[src/rtl/uart_pkg.sv]
// Shared UART register map, status flag bit positions, reset divisor and FSM state types.
package uart_pkg;
  localparam logic [15:0] DEFAULT_DIVISOR = 16'd1667;

  localparam logic [3:0] ADDR_STATUS  = 4'd0;
  localparam logic [3:0] ADDR_RX_DATA = 4'd1;
  localparam logic [3:0] ADDR_DIVISOR = 4'd2;
  localparam logic [3:0] ADDR_TX_DATA = 4'd3;

  localparam int FLAG_TX_READY     = 0;
  localparam int FLAG_RX_VALID     = 1;
  localparam int FLAG_RX_OVERRUN   = 2;
  localparam int FLAG_RX_FRAME_ERR = 3;

  typedef enum logic [1:0] {TX_IDLE, TX_START, TX_DATA, TX_STOP} tx_state_t;
  typedef enum logic [2:0] {RX_IDLE, RX_START, RX_DATA, RX_STOP, RX_WAIT} rx_state_t;
endpackage

[src/rtl/uart_rx.sv]
// UART receiver: 2-flop sync, mid-bit sampling, byte register with valid/overrun/frame-error flags.
// Byte lands one edge after the stop-bit sample; no backpressure, an unread byte is overwritten.
module uart_rx
  import uart_pkg::*;
(
  input  logic        clock,
  input  logic        reset_n,
  input  logic        rx,
  input  logic [15:0] divisor,
  input  logic        clear,
  output logic [7:0]  rx_data,
  output logic        rx_valid,
  output logic        rx_overrun,
  output logic        rx_frame_err
);
  logic s1, s2, prev;
  rx_state_t state, state_n;
  logic [15:0] timer, timer_n;
  logic [2:0]  bit_cnt, bit_n;
  logic [7:0]  shift, shift_n, data_n;
  logic        valid_n, over_n, ferr_n;
  logic [16:0] half;
  logic        bit_done;

  assign half     = ({1'b0, divisor} + 17'd1) >> 1;
  assign bit_done = timer >= divisor;

  always_comb begin
    state_n = state;
    timer_n = timer;
    bit_n   = bit_cnt;
    shift_n = shift;
    data_n  = rx_data;
    valid_n = clear ? 1'b0 : rx_valid;
    over_n  = clear ? 1'b0 : rx_overrun;
    ferr_n  = clear ? 1'b0 : rx_frame_err;
    case (state)
      RX_IDLE: if (prev && !s2) begin
        state_n = RX_START;
        timer_n = '0;
      end
      RX_START: if (({1'b0, timer} + 17'd1) >= half) begin
        timer_n = '0;
        bit_n   = '0;
        state_n = s2 ? RX_IDLE : RX_DATA;
      end else timer_n = 16'(timer + 16'd1);
      RX_DATA: if (bit_done) begin
        timer_n = '0;
        shift_n = {s2, shift[7:1]};
        bit_n   = 3'(bit_cnt + 3'd1);
        if (bit_cnt == 3'd7) state_n = RX_STOP;
      end else timer_n = 16'(timer + 16'd1);
      RX_STOP: if (bit_done) begin
        timer_n = '0;
        // A completing frame overrides a same-cycle clear.
        if (s2) begin
          data_n  = shift;
          over_n  = over_n | rx_valid;
          valid_n = 1'b1;
          state_n = RX_IDLE;
        end else begin
          ferr_n  = 1'b1;
          state_n = RX_WAIT;
        end
      end else timer_n = 16'(timer + 16'd1);
      RX_WAIT: if (s2) state_n = RX_IDLE;
      default: state_n = RX_IDLE;
    endcase
  end

  always_ff @(posedge clock) begin
    if (!reset_n) begin
      s1 <= 1'b0; s2 <= 1'b0; prev <= 1'b0;
      state <= RX_IDLE; timer <= '0; bit_cnt <= '0; shift <= '0;
      rx_data <= '0; rx_valid <= 1'b0; rx_overrun <= 1'b0; rx_frame_err <= 1'b0;
    end else begin
      s1 <= rx; s2 <= s1; prev <= s2;
      state <= state_n; timer <= timer_n; bit_cnt <= bit_n; shift <= shift_n;
      rx_data <= data_n; rx_valid <= valid_n; rx_overrun <= over_n; rx_frame_err <= ferr_n;
    end
  end
endmodule

[src/rtl/uart_device.sv]
// UART with register interface: TX FSM here, receiver in uart_rx; reads are combinational.
// A TX write is accepted only while idle (flags[0]); writes while busy are dropped.
module uart_device
  import uart_pkg::*;
#(
  parameter logic [15:0] DEFAULT_DIVISOR = uart_pkg::DEFAULT_DIVISOR
) (
  input  logic        clock,
  input  logic        reset_n,
  input  logic        Rx,
  input  logic [3:0]  control_address,
  input  logic        control_write,
  input  logic [15:0] data_in,
  output logic [7:0]  flags,
  output logic [15:0] control_read,
  output logic        Tx
);
  logic [15:0] divisor;
  tx_state_t   state, state_n;
  logic [15:0] timer, timer_n;
  logic [2:0]  bit_cnt, bit_n;
  logic [7:0]  shift, shift_n, tx_data, tx_data_n;
  logic        tx_n, bit_done;
  logic [7:0]  rx_data;
  logic        rx_valid, rx_overrun, rx_frame_err;

  assign bit_done = timer >= divisor;

  always_comb begin
    state_n   = state;
    timer_n   = timer;
    bit_n     = bit_cnt;
    shift_n   = shift;
    tx_data_n = tx_data;
    tx_n      = Tx;
    case (state)
      TX_IDLE: if (control_write && control_address == ADDR_TX_DATA) begin
        tx_data_n = data_in[7:0];
        shift_n   = data_in[7:0];
        tx_n      = 1'b0;
        timer_n   = '0;
        state_n   = TX_START;
      end
      TX_START: if (bit_done) begin
        timer_n = '0;
        tx_n    = shift[0];
        shift_n = shift >> 1;
        bit_n   = '0;
        state_n = TX_DATA;
      end else timer_n = 16'(timer + 16'd1);
      TX_DATA: if (bit_done) begin
        timer_n = '0;
        if (bit_cnt == 3'd7) begin
          tx_n    = 1'b1;
          state_n = TX_STOP;
        end else begin
          tx_n    = shift[0];
          shift_n = shift >> 1;
          bit_n   = 3'(bit_cnt + 3'd1);
        end
      end else timer_n = 16'(timer + 16'd1);
      TX_STOP: if (bit_done) begin
        timer_n = '0;
        state_n = TX_IDLE;
      end else timer_n = 16'(timer + 16'd1);
      default: state_n = TX_IDLE;
    endcase
  end

  always_ff @(posedge clock) begin
    if (!reset_n) begin
      divisor <= DEFAULT_DIVISOR;
      state <= TX_IDLE; timer <= '0; bit_cnt <= '0; shift <= '0; tx_data <= '0; Tx <= 1'b1;
    end else begin
      if (control_write && control_address == ADDR_DIVISOR) divisor <= data_in;
      state <= state_n; timer <= timer_n; bit_cnt <= bit_n; shift <= shift_n;
      tx_data <= tx_data_n; Tx <= tx_n;
    end
  end

  uart_rx u_rx (
    .clock        (clock),
    .reset_n      (reset_n),
    .rx           (Rx),
    .divisor      (divisor),
    .clear        (control_write && control_address == ADDR_RX_DATA),
    .rx_data      (rx_data),
    .rx_valid     (rx_valid),
    .rx_overrun   (rx_overrun),
    .rx_frame_err (rx_frame_err)
  );

  always_comb begin
    flags = '0;
    flags[FLAG_TX_READY]     = (state == TX_IDLE);
    flags[FLAG_RX_VALID]     = rx_valid;
    flags[FLAG_RX_OVERRUN]   = rx_overrun;
    flags[FLAG_RX_FRAME_ERR] = rx_frame_err;
  end

  always_comb begin
    case (control_address)
      ADDR_STATUS:  control_read = {8'h00, flags};
      ADDR_RX_DATA: control_read = {8'h00, rx_data};
      ADDR_DIVISOR: control_read = divisor;
      ADDR_TX_DATA: control_read = {8'h00, tx_data};
      default:      control_read = 16'h0000;
    endcase
  end
endmodule

[config.mk]
export PLATFORM = ihp-sg13g2
export DESIGN_NAME = uart_device
export DESIGN_NICKNAME = d
export VERILOG_FILES = /design/src/rtl/uart_pkg.sv /design/src/rtl/uart_rx.sv /design/src/rtl/uart_device.sv
export SDC_FILE = /design/constraint.sdc
export NUM_CORES = 1
export LEC_CHECK = 0
export ABC_AREA = 1
export BUFFER_PORTS_ARGS = -buffer_cell sg13g2_buf_2
export CAP_MARGIN = 20
export CORE_UTILIZATION = 54
export DETAILED_ROUTE_END_ITERATION = 10
export PLACE_DENSITY_LB_ADDON = 0.1
export SYNTH_ARGS = -nofsm -noshare
export SYNTH_HDL_FRONTEND = slang
export SYNTH_SLANG_ARGS = --single-unit
export TNS_END_PERCENT = 100
[constraint.sdc]
create_clock -name clock -period 2.1 [get_ports clock]
set_clock_uncertainty 0.15 [all_clocks]
set_input_delay 0.525 -clock clock [delete_from_list [all_inputs] [get_ports clock]]
set_output_delay 0.525 -clock clock [all_outputs]
set_load 0.1 [all_outputs]
## Word level (Yosys, flattened, before mapping)

Index checks and enable logic that the tools add are counted.

- $add $sub $neg: 6
- Order comparisons: 3
- Eq/ne operators: 24
- Mux-type cells: 52
- Bitwise gates (word level): 1
- Reductions and logical operators: 24

Operators by type and width:

| kind | count |
|---|---|
| 16-bit two-way mux | 5 |
| 16-bit case mux with 4 select lines | 1 |
| 16-bit case mux with 3 select lines | 1 |
| 3-bit two-way mux | 12 |
| 16-bit by 1-bit adder with 17-bit output (second input constant) | 2 |
| 16-bit by 1-bit adder with 16-bit output (second input constant) | 2 |
| 16-bit >= comparator | 2 |
| 8-bit two-way mux | 4 |
| 16-bit case mux with 2 select lines | 1 |
| 8-bit case mux with 3 select lines | 1 |
| 17-bit by 16-bit >= comparator with 1-bit output | 1 |
| 1-bit two-way mux | 16 |
| 3-bit case mux with 5 select lines | 1 |
| 2-bit by 1-bit != test with 1-bit output (second input constant) | 7 |
| 2-bit two-way mux | 6 |
| 3-bit case mux with 2 select lines | 2 |
| 2-bit != test (second input constant) | 5 |
| 5-bit AND reduction | 2 |
| 3-bit equality test (second input constant) | 3 |
| 4-bit by 2-bit equality test with 1-bit output (second input constant) | 2 |
| 2-bit case mux with 4 select lines | 1 |
| 4-bit AND reduction | 2 |
| 3-bit by 1-bit adder with 3-bit output (second input constant) | 2 |
| 3-bit by 2-bit equality test with 1-bit output (second input constant) | 2 |
| other kinds (18) | 27 |

- Flip-flop bits (word level): 98
- Input port bits: 24
- Output and inout bits: 25

## Longest topological paths before layout

Gate-level depths: netlist of run 1.

- Depth after elaboration: 7
- Depth in mapped cells: 25
- Mapped depth without buffers: 25

## Hierarchy

A second synthesis of run 1 with hierarchy kept.

- Cell total of the unflattened synthesis: 836
- Area total of the unflattened synthesis: 11148.5 um^2

Modules (own cells, without submodules):

| module | times used | cells an instance | area an instance (um^2) |
|---|---|---|---|
| uart_device | 1 | 418 | 5749.3 |
| uart_rx | 1 | 418 | 5399.2 |

## Worst setup path before layout of run 1

Ideal clock, no wire load.

- Kind: input port to output port
- Start: in control_address[1]
- End: out control_read[0]
- Arrival: 1.655 ns
- Data required time: 1.425 ns
- Path slack: -0.230 ns
- Stages: 7
- Buffers on the path: 1
- Path through: inv_1 nor3_1 nand2_1 buf_1 inv_1 a22oi_1 nand3_1

- Longest elaborated chain between the ends: 2
- Elaborated cells between the ends (all ways): 5

RTL lines:

| element | line | source |
|---|---|---|
| start: declaration | uart_device.sv:11 | `input logic [3:0] control_address,` |
| 4-bit by 2-bit equality test with 1-bit output, or another cell as far along | uart_device.sv:102 | `case (control_address)` |
| 16-bit case mux with 4 select lines * | uart_device.sv:102 |  |
| end: declaration | uart_device.sv:15 | `output logic [15:0] control_read,` |

Mark *: on every way between the ends. The rest lies on a longest branch, timed or not.

## Worst setup path in the final report of run 1

- Start: reg divisor[1]
- End: reg u_rx.timer[3]

- Longest elaborated chain between the ends: 4
- Elaborated cells between the ends (all ways): 6

RTL lines:

| element | line | source |
|---|---|---|
| start: declaration | uart_device.sv:18 | `logic [15:0] divisor;` |
| start signal: assignment | uart_device.sv:75 | `if (control_write && control_address == ADDR_DIVISOR) divisor <= data_in;` |
| 16-bit by 1-bit adder with 17-bit output | uart_rx.sv:25 | `assign half = ({1'b0, divisor} + 17'd1) >> 1;` |
| 17-bit by 16-bit >= comparator with 1-bit output | uart_rx.sv:42 | `RX_START: if (({1'b0, timer} + 17'd1) >= half) begin` |
| 16-bit two-way mux | uart_rx.sv:42 |  |
| 16-bit case mux with 3 select lines * | uart_rx.sv:37 | `case (state)` |
| end signal: assignment | uart_rx.sv:78 | `state <= state_n; timer <= timer_n; bit_cnt <= bit_n; shift <= shift_n;` |
| end: declaration | uart_rx.sv:18 | `logic [15:0] timer, timer_n;` |

Marks and branches as above.
A chain may end at the register's enable or synchronous reset.

==> impl_summary.txt, run 1 <==
----------------------------------------------------
[Synth]
  Number of standard cells after synthesis ... 826
  Dominant combinational cell family by area after synthesis ... simple AND/OR/NAND/NOR gates
  Share of synthesized area spent on multiplexers ... 0%
  Leading register cell type out of synthesis ... dfrbpq_1
  Synthesized area per cell ... 13.22 µm²
  XOR/XNOR share of the synthesized area ... 3.058%
  Netlist cell types ... 33
  Portion of the post-synthesis area used by sequential elements ... 43.97%
  Area fraction in compound gates after synthesis ... 16.31%
  Number of warnings reported in the yosys synthesis log ... 1
  Post-synthesis share of cell area spent on and, or, nand and nor gates ... 27.54%
  Post-synth design cell area ... 10920 µm²
  Number of synthesized register bits ... 98

[Route]
  Metal3 layer wire length in the routed design ... 9151 µm
  Via density per instance ... 5.557
  Wire length on Metal2 ... 12050 µm
  Wire length per cell after detailed routing ... 20.85 µm
  Residual DRC ... 0
  DR vias ... 5985
  Routed length on Metal4 ... 1233 µm
  Post-detailed-route count of antenna-violating nets ... 0
  Initial DRC Count ... 335
  First-pass iteration count of the detailed router ... 4
  Total wire length ... 22460 µm

[Setup path]
  Depth of the critical timing path with buffers and inverters included ... 21
  Series of cell instances along the critical path ... nand2_2, nor3_2, buf_1, nand4_1, buf_4, nor2_2, nand3_1, nor2_1, nand3_1, nor2_2, buf_1, xnor2_1, nor2_2, nor2_2, nand2_2, nand2_2, nand2_2, nand2_2, buf_8, nand2_2, a21oi_2
  Category of the worst setup path launch point ... register
  Buffer and inverter count on the worst path ... 4
  Worst R2R Start ... divisor[1]$_SDFFE_PN1P_
  Library cell contributing the largest single delay on the critical path ... dfrbpq_2
  Crit path largest cell delay ... 0.19 ns
  Worst endpoint required time ... 2.12 ns
  Cell with the most instances on the worst path ... nand2_2
  Top cell family by delay on the critical path ... simple AND/OR/NAND/NOR gates
  Crit end category ... register
  Crit Reg-Reg Endpoint ... u_rx.timer[3]$_SDFFE_PN0P_
  Startpoint-to-endpoint class of the critical path ... register to register
  Worst path arrival time ... 2.30 ns
  Number of cell instances on the worst register-to-register path ... 21
  Worst R2R Setup Slack ... -0.18 ns
  Critical path peak fanout ... 5

[Clocking]
  Hold Buf Count CTS ... 0
  Clock latency reported for the late side of the worst-skew pair ... 0.30 ns
  TritonCTS clock tree ... built
  Register clock-pin slew on the reported worst setup and hold paths ... 0.03 ns
  H-tree depth reported by CTS ... 4
  Number of sinks on the clock net ... 98
  Maximum clock path buffer count ... 2
  Number of buffers added by the clock tree synthesis step ... 17
  CTS Root Cell ... buf_8

[STA]
  Achievable clock frequency ... 0.4387 GHz
  Hold Worst Slack ... 0.1099 ns
  Clock period minus final worst setup slack ... 2.279 ns
  Pins over their fanout limit ... 1
  Endpoints failing hold ... 0
  Crit path setup slack, layout ... -0.1794 ns
  Actual transition at the worst max-transition pin ... 0.4055 ns
  Aggregate negative setup slack ... -3.286 ns
  Final worst path period share ... 108.5%
  Setup-violating endpoint count in the final report ... 20
  RSZ-0062 raised after global routing ... true
  Total count of max-transition violations in the final report ... 0
  Max-slew headroom at the worst pin ... 83.83%

[Global routing]
  Maximum number of pins on one net before global-route repair ... 17
  Overall routing resource usage ... 9.913%
  Global-route wire length before repair ... 35900 µm
  Global-route Metal3 utilization ... 14.53%
  GR Util Metal2 ... 26.21%
  Routing usage on Metal4 ... 0.2311%
  Number of global-route vias before repair ... 5787
  Initial antenna violation count ... 0
  Total overflow reported by the global router ... 0
  Most used routing layer ... Metal2

[Hold path]
  Path type of the worst min-delay path ... register to register
  Cell depth of the worst min-delay path ... 2
  Critical hold path startpoint ... u_rx.s1$_SDFF_PN0_
  End of the worst hold path ... u_rx.s2$_SDFF_PN0_

[Power]
  P per Cell Area ... 371.2 nW/µm²
  Leakage power ... 442.4 nW
  Switching part of the total power ... 21.87%
  Comb pwr share ... 16.5%
  Power spent charging and discharging nets ... 1.149 mW
  Register share of total power ... 50.4%
  Internal Pwr Total ... 4.103 mW
  Clock power share ... 33.2%
  Worst ir drop on vdd ... 13.85 mV

[Cells and area]
  Ratio of cells with drive above 1 in the final layout ... 15.88%
  Core Util, Final ... 71.44%
  Final-stage net count ... 1089
  Post-synthesis to final-layout area growth ... 29.58%
  Non-Filler Cell Area, Final ... 14150 µm²
  # fillers ... 965
  Count of antenna diodes in the layout ... 0
  Commonest non-fill, non-tap cell in the layout ... nand2_1
  Most used cells in the layout excluding fill and tap cells ... 123 x nand2_1, 112 x inv_1, 106 x nor2_1, 98 x tiehi, 95 x dfrbpq_1

[Placed design]
  Placed instance area ... 12930 µm²
  RD Place Congestion ... 0.5187
  Port Buf Inserts ... 44
  Worst slack at placement ... -0.1955 ns
  Final HPWL DP ... 17410 µm

[Floorplanning]
  Effective utilization at floorplan ... 55.14%
  Die Footprint ... 31400 µm²
  Die height ... 177.2 µm
  Number of tapcells ... 0
  I/O pin total ... 49
  Placeable Area ... 19800 µm²
  Floorplan row count ... 37
  Width of the die ... 177.2 µm

[Run status]
  Result of the run ... complete, but fails checks
  Violations in the final reports ... max-fanout violations, negative setup slack

[Job]
  Max Cap Viol ... 0

----------------------------------------------------
-- how the worst max path moves through the flow --
| stage | to | slack [ns] | startpoint |
|---|---|---|---|
| finish | u_rx.timer[3]$_SDFFE_PN0P_ | -0.18 | divisor[1]$_SDFFE_PN1P_ |
| global route | u_rx.timer[3]$_SDFFE_PN0P_ | -0.38 | divisor[2]$_SDFFE_PN0P_ |
| CTS | u_rx.state[1]$_SDFFE_PN0P_ | -0.13 | divisor[1]$_SDFFE_PN1P_ |
| detailed placement | timer[14]$_SDFFE_PN0P_ | -0.20 | control_address[1] |
| global placement | timer[14]$_SDFFE_PN0P_ | -0.1 | control_address[1] |
| floorplan | control_read[0] | -0.05 | control_address[1] |
-- worst register-to-register path: stages (launching register included) --
cell and delay [ns]:
dfrbpq_2 0.19, nand2_2 0.07, nor3_2 0.09, buf_1 0.10, nand4_1 0.13, buf_4 0.12
nor2_2 0.06, nand3_1 0.09, nor2_1 0.09, nand3_1 0.13, nor2_2 0.09, buf_1 0.09
xnor2_1 0.13, nor2_2 0.08, nor2_2 0.06, nand2_2 0.06, nand2_2 0.03, nand2_2 0.08
nand2_2 0.11, buf_8 0.12, nand2_2 0.05, a21oi_2 0.06
-- cell type report --
class	instances	area [µm²]	share of cell area, %
clock buffer	17	749.3	5.296
clock inverter	14	76.20	0.5386
inverter	106	613.3	4.334
multi-input combinational	580	5293	37.41
sequential	98	4806	33.97
tie	102	740.3	5.232
timing repair buffer	160	1871	13.22
-- timing repair --
action / 4_1_cts / 5_1_grt
pin swaps: 10 / 17
setup buffers: 17 / 8
endpoints found under the setup margin: 27 / 68
gates resized for setup: 16 / 34
-- synth_stat cells (all sizes together), types with 3 or more instances --
cell type    n  area share, %
dfrbpq      98             44
a21oi       91            8.1
nand3       33            2.7
nor3        22            1.9
a22oi       25            2.5
and2         4           0.33
nor2b       13            1.1
nand4        8           0.80
nor4         6           0.60
buf         38            3.3
inv        106            5.4
nand2b       3           0.25
nor2       121            8.3
nand2      159             11
o21ai       65            5.4
xnor2       23            3.1
-- kinds of logic after synthesis --
group	after synthesis
AO/OA/AOI/OAI	184
XOR/XNOR	23
buffers and inverters	146
flip-flops	98
other	2
AND/OR/NAND/NOR	373
-- stage by stage --
| step | total power [mW] | cells |
|---|---|---|
| global placement | 3.409 | 1022 |
| global route | 5.454 | 1077 |
| floorplan | 3.193 | 926 |
| detailed placement | 3.437 | 1022 |
| finish | 5.253 | 1077 |
| CTS | 5.234 | 1070 |
-- sequential cells by signal, summed over array words and instances (netlist names) --
| name | cells |
|---|---|
| u_rx.prev | 1 |
| u_rx.rx_data | 8 |
| shift | 8 |
| u_rx.rx_overrun | 1 |
| divisor | 16 |
| u_rx.s2 | 1 |
| u_rx.rx_valid | 1 |
| u_rx.rx_frame_err | 1 |
| u_rx.timer | 16 |
| u_rx.bit_cnt | 3 |
| u_rx.s1 | 1 |
| timer | 16 |
| u_rx.state | 3 |
| bit_cnt | 3 |
| state | 2 |
| Tx | 1 |
| tx_data | 8 |
| u_rx.shift | 8 |
-- metal layers --
layer	vias up	part of all wire, %
Metal1	3147	-
Metal2	2627	54
Metal3	209	41
Metal4	2	5.5
Metal5	-	0.11
-- power by group through the flow --
| stage | logic, mW | clock network (mW) | registers (mW) |
|---|---|---|---|
| floorplan | 0.525 | 0 | 2.67 |
| global placement | 0.744 | 0 | 2.67 |
| detailed placement | 0.769 | 0 | 2.67 |
| CTS | 0.816 | 1.77 | 2.64 |
| global route | 0.950 | 1.85 | 2.65 |
| finish | 0.866 | 1.74 | 2.65 |
(Power assumes the default switching activity.)
==> run 2, diff against run 1 <==
--- a/config.mk
+++ b/config.mk
@@ -8,7 +8,7 @@
 export ABC_AREA = 1
 export BUFFER_PORTS_ARGS = -buffer_cell sg13g2_buf_2
 export CAP_MARGIN = 20
-export CORE_UTILIZATION = 54
+export CORE_UTILIZATION = 35
 export DETAILED_ROUTE_END_ITERATION = 10
 export PLACE_DENSITY_LB_ADDON = 0.1
 export SYNTH_ARGS = -nofsm -noshare
==> impl_summary.txt, run 2 (synthesized netlist as in run 1, its figures left out) <==
----------------------------------------------------
[Setup path]
  Worst path arrival time ... 2.15 ns (-0.15 ns)
  Category of the worst setup path launch point ... register
  Crit path largest cell delay ... 0.19 ns (about the same)
  Startpoint-to-endpoint class of the critical path ... register to register
  Library cell contributing the largest single delay on the critical path ... dfrbpq_2
  Cell with the most instances on the worst path ... nand2_2
  Worst endpoint required time ... 2.13 ns (about the same)
  Series of cell instances along the critical path ... nand2_2, nor3_2, nand4_1, buf_2, nor2_2, nand3_1, nor2_2, nand3_1, buf_2, xnor2_1, nor2_1, a21oi_2, nand2_2, nand2_2, nand2_2, nand2_2, buf_8, nand2_2, nor2b_2, nor2_1, nor2_1
  Critical path peak fanout ... 5 (unchanged)
  Crit end category ... register

[Route]
  Wire length on Metal2 ... 11780 µm (-2.2%)
  Wire length per cell after detailed routing ... 20.46 µm (-1.9%)
  Post-detailed-route count of antenna-violating nets ... 0 (unchanged)
  Metal3 layer wire length in the routed design ... 10170 µm (+11%)
  Initial DRC Count ... 257 (-23%)
  First-pass iteration count of the detailed router ... 4 (unchanged)
  Via density per instance ... 5.108 (-8.1%)
  Residual DRC ... 0 (unchanged)
  Total wire length ... 22300 µm (-0.72%)
  Routed length on Metal4 ... 342 µm (-72%)
  DR vias ... 5568 (-7.0%)

[Placed design]
  Cell count after placement ... 1041 (+1.9%)
  Port Buf Inserts ... 44 (unchanged)
  RD Place Congestion ... 0.4961 (-4.4%)
  Worst slack at placement ... -0.1053 ns (+0.09014 ns)
  Final HPWL DP ... 17770 µm (+2.0%)
  Placed instance area ... 13080 µm² (+1.1%)

[Clocking]
  Hold Buf Count CTS ... 0 (unchanged)
  Number of buffers added by the clock tree synthesis step ... 17 (unchanged)
  Number of sinks on the clock net ... 98 (unchanged)
  Maximum clock path buffer count ... 2 (unchanged)
  Clock latency reported for the late side of the worst-skew pair ... 0.30 ns (about the same)
  CTS Root Cell ... buf_8
  Register clock-pin slew on the reported worst setup and hold paths ... 0.03 ns (about the same)
  H-tree depth reported by CTS ... 4 (unchanged)
  TritonCTS clock tree ... built

[Hold path]
  Path type of the worst min-delay path ... register to register

[Global routing]
  Initial antenna violation count ... 0 (unchanged)
  Global-route wire length before repair ... 34990 µm (-2.5%)
  Maximum number of pins on one net before global-route repair ... 17 (unchanged)
  Number of global-route vias before repair ... 5713 (-1.3%)
  Overall routing resource usage ... 6.792% (-3.1 points)
  Total overflow reported by the global router ... 0 (unchanged)

[STA]
  Hold Worst Slack ... 0.1040 ns (-0.005982 ns)
  RSZ-0062 raised after global routing ... true
  Endpoints failing hold ... 0 (unchanged)
  Total count of max-transition violations in the final report ... 0 (unchanged)
  Pins over their fanout limit ... 1 (unchanged)
  Crit path setup slack, layout ... -0.01914 ns (+0.1602 ns)
  Setup-violating endpoint count in the final report ... 16 (-20%)
  Actual transition at the worst max-transition pin ... 0.2398 ns (-0.1656 ns)
  Aggregate negative setup slack ... -0.1520 ns (+3.134 ns)
  Final worst path period share ... 100.9% (-7.6 points)
  Achievable clock frequency ... 0.4719 GHz (+7.6%)
  Max-slew headroom at the worst pin ... 90.44% (+6.6 points)
  Clock period minus final worst setup slack ... 2.119 ns (-0.1602 ns)

[Power]
  Internal Pwr Total ... 4.063 mW (-0.98%)
  Power spent charging and discharging nets ... 1.161 mW (+1.0%)
  Switching part of the total power ... 22.22% (+0.34 points)
  Register share of total power ... 50.6% (+0.2 points)
  Leakage power ... 1090 nW (+150%)
  Clock power share ... 33.9% (+0.7 points)
  Comb pwr share ... 15.5% (-1.0 points)
  P per Cell Area ... 367.7 nW/µm² (-0.95%)
  Worst ir drop on vdd ... 9.294 mV (-33%)

[Floorplanning]
  Die height ... 211.6 µm (+19%)
  I/O pin total ... 49 (unchanged)
  Number of tapcells ... 0 (unchanged)
  Placeable Area ... 30630 µm² (+55%)
  Effective utilization at floorplan ... 35.65% (-19 points)
  Width of the die ... 211.6 µm (+19%)
  Floorplan row count ... 46 (+24%)
  Die Footprint ... 44790 µm² (+43%)

[Cells and area]
  Final-stage net count ... 1102 (+1.2%)
  Commonest non-fill, non-tap cell in the layout ... nand2_1
  Count of antenna diodes in the layout ... 0 (unchanged)
  Post-synthesis to final-layout area growth ... 30.14%
  Sequential cell area ... 4808 µm² (about the same)
  Top Registers ... divisor (16), timer (16), u_rx.timer (16)
  Ratio of cells with drive above 1 in the final layout ... 15.50% (-0.37 points)
  Non-Filler Cell Area, Final ... 14210 µm² (+0.44%)
  Area taken by multi-input logic gates ... 5276 µm² (-0.31%)
  # fillers ... 1941 (+100%)
  Most used cells in the layout excluding fill and tap cells ... 126 x nand2_1, 110 x inv_1, 107 x buf_1, 104 x nor2_1, 98 x tiehi
  Cell Count, Final, Fillers Out ... 1090 (+1.2%)

[Run status]
  Result of the run ... complete, but fails checks
  Violations in the final reports ... max-fanout violations, negative setup slack

[Job]
  Max Cap Viol ... 0 (unchanged)

----------------------------------------------------
==> run 2: cell types whose count changed in the layout (fill, tap and decap cells not counted), sizes merged <==
| cell | before | now |
|---|---|---|
| buf | 177 | 190 |
==> run 2: worst paths after layout <==
check / from / to / slack (ns) / depth (start not counted)
setup reg to reg: divisor[0]$_SDFFE_PN1P_ / u_rx.bit_cnt[1]$_SDFFE_PN0P_ / -0.02 / 21
setup / recovery: divisor[0]$_SDFFE_PN1P_ / u_rx.bit_cnt[1]$_SDFFE_PN0P_ / -0.02 / 21
hold / removal: u_rx.s1$_SDFF_PN0_ / u_rx.s2$_SDFF_PN0_ / 0.10 / 2
hold reg to reg: u_rx.s1$_SDFF_PN0_ / u_rx.s2$_SDFF_PN0_ / 0.10 / 2
==> run 2: critical path: cells and delay by family (launching register included) <==
kind | cells | cell delay (ns)
AO/OA/AOI/OAI | 1 | 0.07
XOR/XNOR | 1 | 0.11
buffers and inverters | 3 | 0.32
flip-flops | 1 | 0.19
AND/OR/NAND/NOR | 16 | 1.16
==> run 2: timing repair <==
item / in CTS / in global routing
hold endpoints to repair: 0 / 0
pin swaps: 6 / 11
resized for setup: 6 / 43
setup buffers: 14 / 4
endpoints found under the setup margin: 20 / 82
cloned: 0 / 0
==> run 2: cell type report <==
type	count	share of cell area, %
multi-input cells	580	37.13
tie cells	102	5.209
clock buffers	17	5.273
flip-flops and latches	98	33.84
repair buffers	173	13.67
inverters	106	4.341
clock inverters	14	0.5363
==> run 2: power groups by stage <==
| stage | Combinational [mW] | Clock, mW | Sequential (mW) |
|---|---|---|---|
| final | 0.809 | 1.77 | 2.64 |
| after global routing | 0.900 | 1.88 | 2.65 |
| after CTS | 0.781 | 1.82 | 2.64 |
| after detailed placement | 0.760 | 0 | 2.67 |
| after global placement | 0.761 | 0 | 2.67 |
| after floorplan | 0.525 | 0 | 2.67 |
==> run 2: per-stage QoR <==
step | util [%] | total power [mW]
after floorplan | - | 3.193
after global placement | 42.70 | 3.427
after detailed placement | 42.70 | 3.426
after CTS | 45.78 | 5.239
after global routing | 46.39 | 5.433
final | 46.39 | 5.225
==> run 2: metal layers <==
metal | up-vias | GRT usage, % | share of wire (%)
Metal1 | 3165 | - | -
Metal2 | 2357 | 16.03 | 53
Metal3 | 46 | 11.57 | 46
Metal4 | 0 | 0 | 1.5
Metal5 | - | 0 | 0
==> run 3, diff against run 2 <==
--- a/config.mk
+++ b/config.mk
@@ -8,6 +8,8 @@
 export ABC_AREA = 1
 export BUFFER_PORTS_ARGS = -buffer_cell sg13g2_buf_2
 export CAP_MARGIN = 20
+export CELL_PAD_IN_SITES_DETAIL_PLACEMENT = 1
+export CELL_PAD_IN_SITES_GLOBAL_PLACEMENT = 1
 export CORE_UTILIZATION = 35
 export DETAILED_ROUTE_END_ITERATION = 10
 export PLACE_DENSITY_LB_ADDON = 0.1
==> impl_summary.txt, run 3 (synthesized netlist as in run 1, its figures left out) <==
----------------------------------------------------
[Setup path]
  Buffer and inverter count on the worst path ... 6 (+3)
  CP endpoint ... u_rx.bit_cnt[1]$_SDFFE_PN0P_
  Cell with the most instances on the worst path ... nand2_2
  Crit path from ... divisor[0]$_SDFFE_PN1P_
  Library cell contributing the largest single delay on the critical path ... dfrbpq_2
  Depth of the critical timing path with buffers and inverters included ... 24 (+14%)
  Series of cell instances along the critical path ... nand2_2, nor3_2, nand4_1, buf_2, nor2_2, buf_1, nand4_1, buf_2, o21ai_1, buf_2, nand2_2, nor2_2, nor2b_1, nand2_1, nand2_2, nand2_2, nand2_2, nand2_2, nand2_2, buf_8, buf_1, nand4_1, nand2_1, nor2_1
  Crit Reg-Reg Endpoint ... u_rx.bit_cnt[1]$_SDFFE_PN0P_
  Crit path largest cell delay ... 0.19 ns (about the same)
  Category of the worst setup path launch point ... register
  Top cell family by delay on the critical path ... simple AND/OR/NAND/NOR gates
  Number of cell instances on the worst register-to-register path ... 24 (+14%)
  Crit end category ... register
  Worst path arrival time ... 2.24 ns (+0.09 ns)
  Critical path peak fanout ... 5 (unchanged)
  Worst endpoint required time ... 2.13 ns (about the same)
  Startpoint-to-endpoint class of the critical path ... register to register
  Worst R2R Setup Slack ... -0.11 ns (-0.09 ns)
  Worst R2R Start ... divisor[0]$_SDFFE_PN1P_

[Route]
  Via density per instance ... 5.172 (+1.2%)
  Initial DRC Count ... 248 (-3.5%)
  First-pass iteration count of the detailed router ... 4 (unchanged)
  Total wire length ... 24210 µm (+8.6%)
  Post-detailed-route count of antenna-violating nets ... 0 (unchanged)
  Wire length per cell after detailed routing ... 22.15 µm (+8.3%)
  Residual DRC ... 0 (unchanged)
  DR vias ... 5653 (+1.5%)

[STA]
  Crit path setup slack, layout ... -0.1080 ns (-0.08888 ns)
  Achievable clock frequency ... 0.4529 GHz (-4.0%)
  Setup-violating endpoint count in the final report ... 20 (+4)
  Aggregate negative setup slack ... -1.198 ns (-1.046 ns)
  Hold Worst Slack ... 0.1068 ns (+0.002851 ns)
  Clock period minus final worst setup slack ... 2.208 ns (+0.08888 ns)
  Endpoints failing hold ... 0 (unchanged)
  Max-slew headroom at the worst pin ... 84.99% (-5.4 points)
  Total count of max-transition violations in the final report ... 0 (unchanged)
  Actual transition at the worst max-transition pin ... 0.3765 ns (+0.1366 ns)
  Pins over their fanout limit ... 1 (unchanged)
  RSZ-0062 raised after global routing ... true
  Final worst path period share ... 105.1% (+4.2 points)

[Placed design]
  Final HPWL DP ... 19520 µm (+9.9%)
  RD Place Congestion ... 0.4850 (-2.2%)
  Port Buf Inserts ... 44 (unchanged)

[Floorplanning]
  Die Footprint ... 44790 µm² (unchanged)
  Placeable Area ... 30630 µm² (unchanged)
  Effective utilization at floorplan ... 35.65% (unchanged)
  Number of tapcells ... 0 (unchanged)
  I/O pin total ... 49 (unchanged)
  Die height ... 211.6 µm (unchanged)
  Width of the die ... 211.6 µm (unchanged)
  Floorplan row count ... 46 (unchanged)

[Global routing]
  Total overflow reported by the global router ... 0 (unchanged)
  Initial antenna violation count ... 0 (unchanged)
  Maximum number of pins on one net before global-route repair ... 17 (unchanged)
  Number of global-route vias before repair ... 6196 (+8.5%)
  Global-route wire length before repair ... 38790 µm (+11%)
  Overall routing resource usage ... 7.493% (+0.70 points)

[Clocking]
  TritonCTS clock tree ... built
  H-tree depth reported by CTS ... 4 (unchanged)
  CTS Root Cell ... buf_8
  Maximum clock path buffer count ... 2 (unchanged)
  Number of sinks on the clock net ... 98 (unchanged)
  Clock latency reported for the late side of the worst-skew pair ... 0.30 ns (about the same)
  Register clock-pin slew on the reported worst setup and hold paths ... 0.03 ns (about the same)
  Hold Buf Count CTS ... 0 (unchanged)
  Number of buffers added by the clock tree synthesis step ... 17 (unchanged)

[Cells and area]
  Commonest non-fill, non-tap cell in the layout ... nand2_1
  Count of antenna diodes in the layout ... 0 (unchanged)
  Post-synthesis to final-layout area growth ... 30.99%
  Core Util, Final ... 46.69% (+0.30 points)
  Final-stage net count ... 1105 (+0.27%)
  Most used cells in the layout excluding fill and tap cells ... 124 x nand2_1, 113 x inv_1, 108 x buf_1, 107 x nor2_1, 98 x tiehi
  Ratio of cells with drive above 1 in the final layout ... 15.37% (-0.13 points)
  Top Registers ... divisor (16), timer (16), u_rx.timer (16)

[Power]
  P per Cell Area ... 366.8 nW/µm² (-0.24%)
  Worst ir drop on vdd ... 17.11 mV (+84%)
  Leakage power ... 993.3 nW (-8.8%)

[Run status]
  Result of the run ... complete, but fails checks
  Violations in the final reports ... max-fanout violations, negative setup slack

[Hold path]
  Path type of the worst min-delay path ... register to register

[Job]
  Max Cap Viol ... 0 (unchanged)

----------------------------------------------------
[run 3: changes by cell type in the layout (fill, tap and decap cells not counted), moves of 3 or more]
cell	previous run	this run
a21oi_1	76	73
buf_2	46	43
nor2_1	104	107
a21oi_2	15	18
nor2_2	17	14
buf_8	4	8
inv_2	6	3
inv_1	110	113
[run 3: timing repair]
action,4_1_cts,5_1_grt
setup buffers,8,9
gates resized for setup,14,25
pin swaps,7,18
setup endpoints to repair,42,74
[run 3: metal layers]
| layer | wire length [µm] | vias to the layer above | track usage, % |
|---|---|---|---|
| Metal5 | 0 | - | 0 |
| Metal2 | 13290 | 2453 | 18.43 |
| Metal1 | - | 3169 | - |
| Metal4 | 205 | 0 | 0 |
| Metal3 | 10710 | 31 | 12.18 |
[run 3: cell type report]
class / instances / area (µm²)
Timing Repair Buffer: 176 / 2032
Sequential cell: 98 / 4805
Tie cell: 102 / 740.3
Multi-Input combinational cell: 580 / 5289
Fill cell: 2237 / 16330
Clock buffer: 17 / 749.3
Clock inverter: 14 / 76.20
Inverter: 106 / 611.5
[run 3: worst min path at each step]
stage | from | to | cells past startpoint
2_1_floorplan | u_rx.s1$_SDFF_PN0_ | u_rx.s2$_SDFF_PN0_ | 2
3_3_place_gp | u_rx.s1$_SDFF_PN0_ | u_rx.s2$_SDFF_PN0_ | 2
3_5_place_dp | u_rx.s1$_SDFF_PN0_ | u_rx.s2$_SDFF_PN0_ | 2
4_1_cts | u_rx.s1$_SDFF_PN0_ | u_rx.s2$_SDFF_PN0_ | 2
5_1_grt | u_rx.s1$_SDFF_PN0_ | u_rx.s2$_SDFF_PN0_ | 2
6_report | u_rx.s1$_SDFF_PN0_ | u_rx.s2$_SDFF_PN0_ | 2
[run 3: power by group]
part | switching (mW) | internal (mW) | total (mW)
clock | 0.594 | 1.16 | 1.76
combinational | 0.530 | 0.315 | 0.844
sequential | 0.0344 | 2.61 | 2.65
[run 3: through the flow]
| step | instance area (µm²) | total power, mW | cells | worst slack, ns |
|---|---|---|---|---|
| floorplan | 11700 | 3.193 | 926 | -0.05148 |
| global placement | 13190 | 3.477 | 1045 | -0.05426 |
| detailed placement | 13190 | 3.483 | 1045 | -0.07361 |
| CTS | 14130 | 5.288 | 1084 | -0.06862 |
| global route | 14300 | 5.479 | 1093 | -0.2850 |
| finish | 14300 | 5.247 | 1093 | -0.1080 |
[run 3: worst reg2reg max path, stage by stage, from the launching register on]
cell and delay (ns):
dfrbpq_2 0.19, nand2_2 0.06, nor3_2 0.11, nand4_1 0.12
buf_2 0.12, nor2_2 0.08, buf_1 0.08, nand4_1 0.09
buf_2 0.10, o21ai_1 0.11, buf_2 0.13, nand2_2 0.06
nor2_2 0.06, nor2b_1 0.04, nand2_1 0.04, nand2_2 0.05
nand2_2 0.03, nand2_2 0.04, nand2_2 0.03, nand2_2 0.07
buf_8 0.10, buf_1 0.06, nand4_1 0.04, nand2_1 0.06
nor2_1 0.07
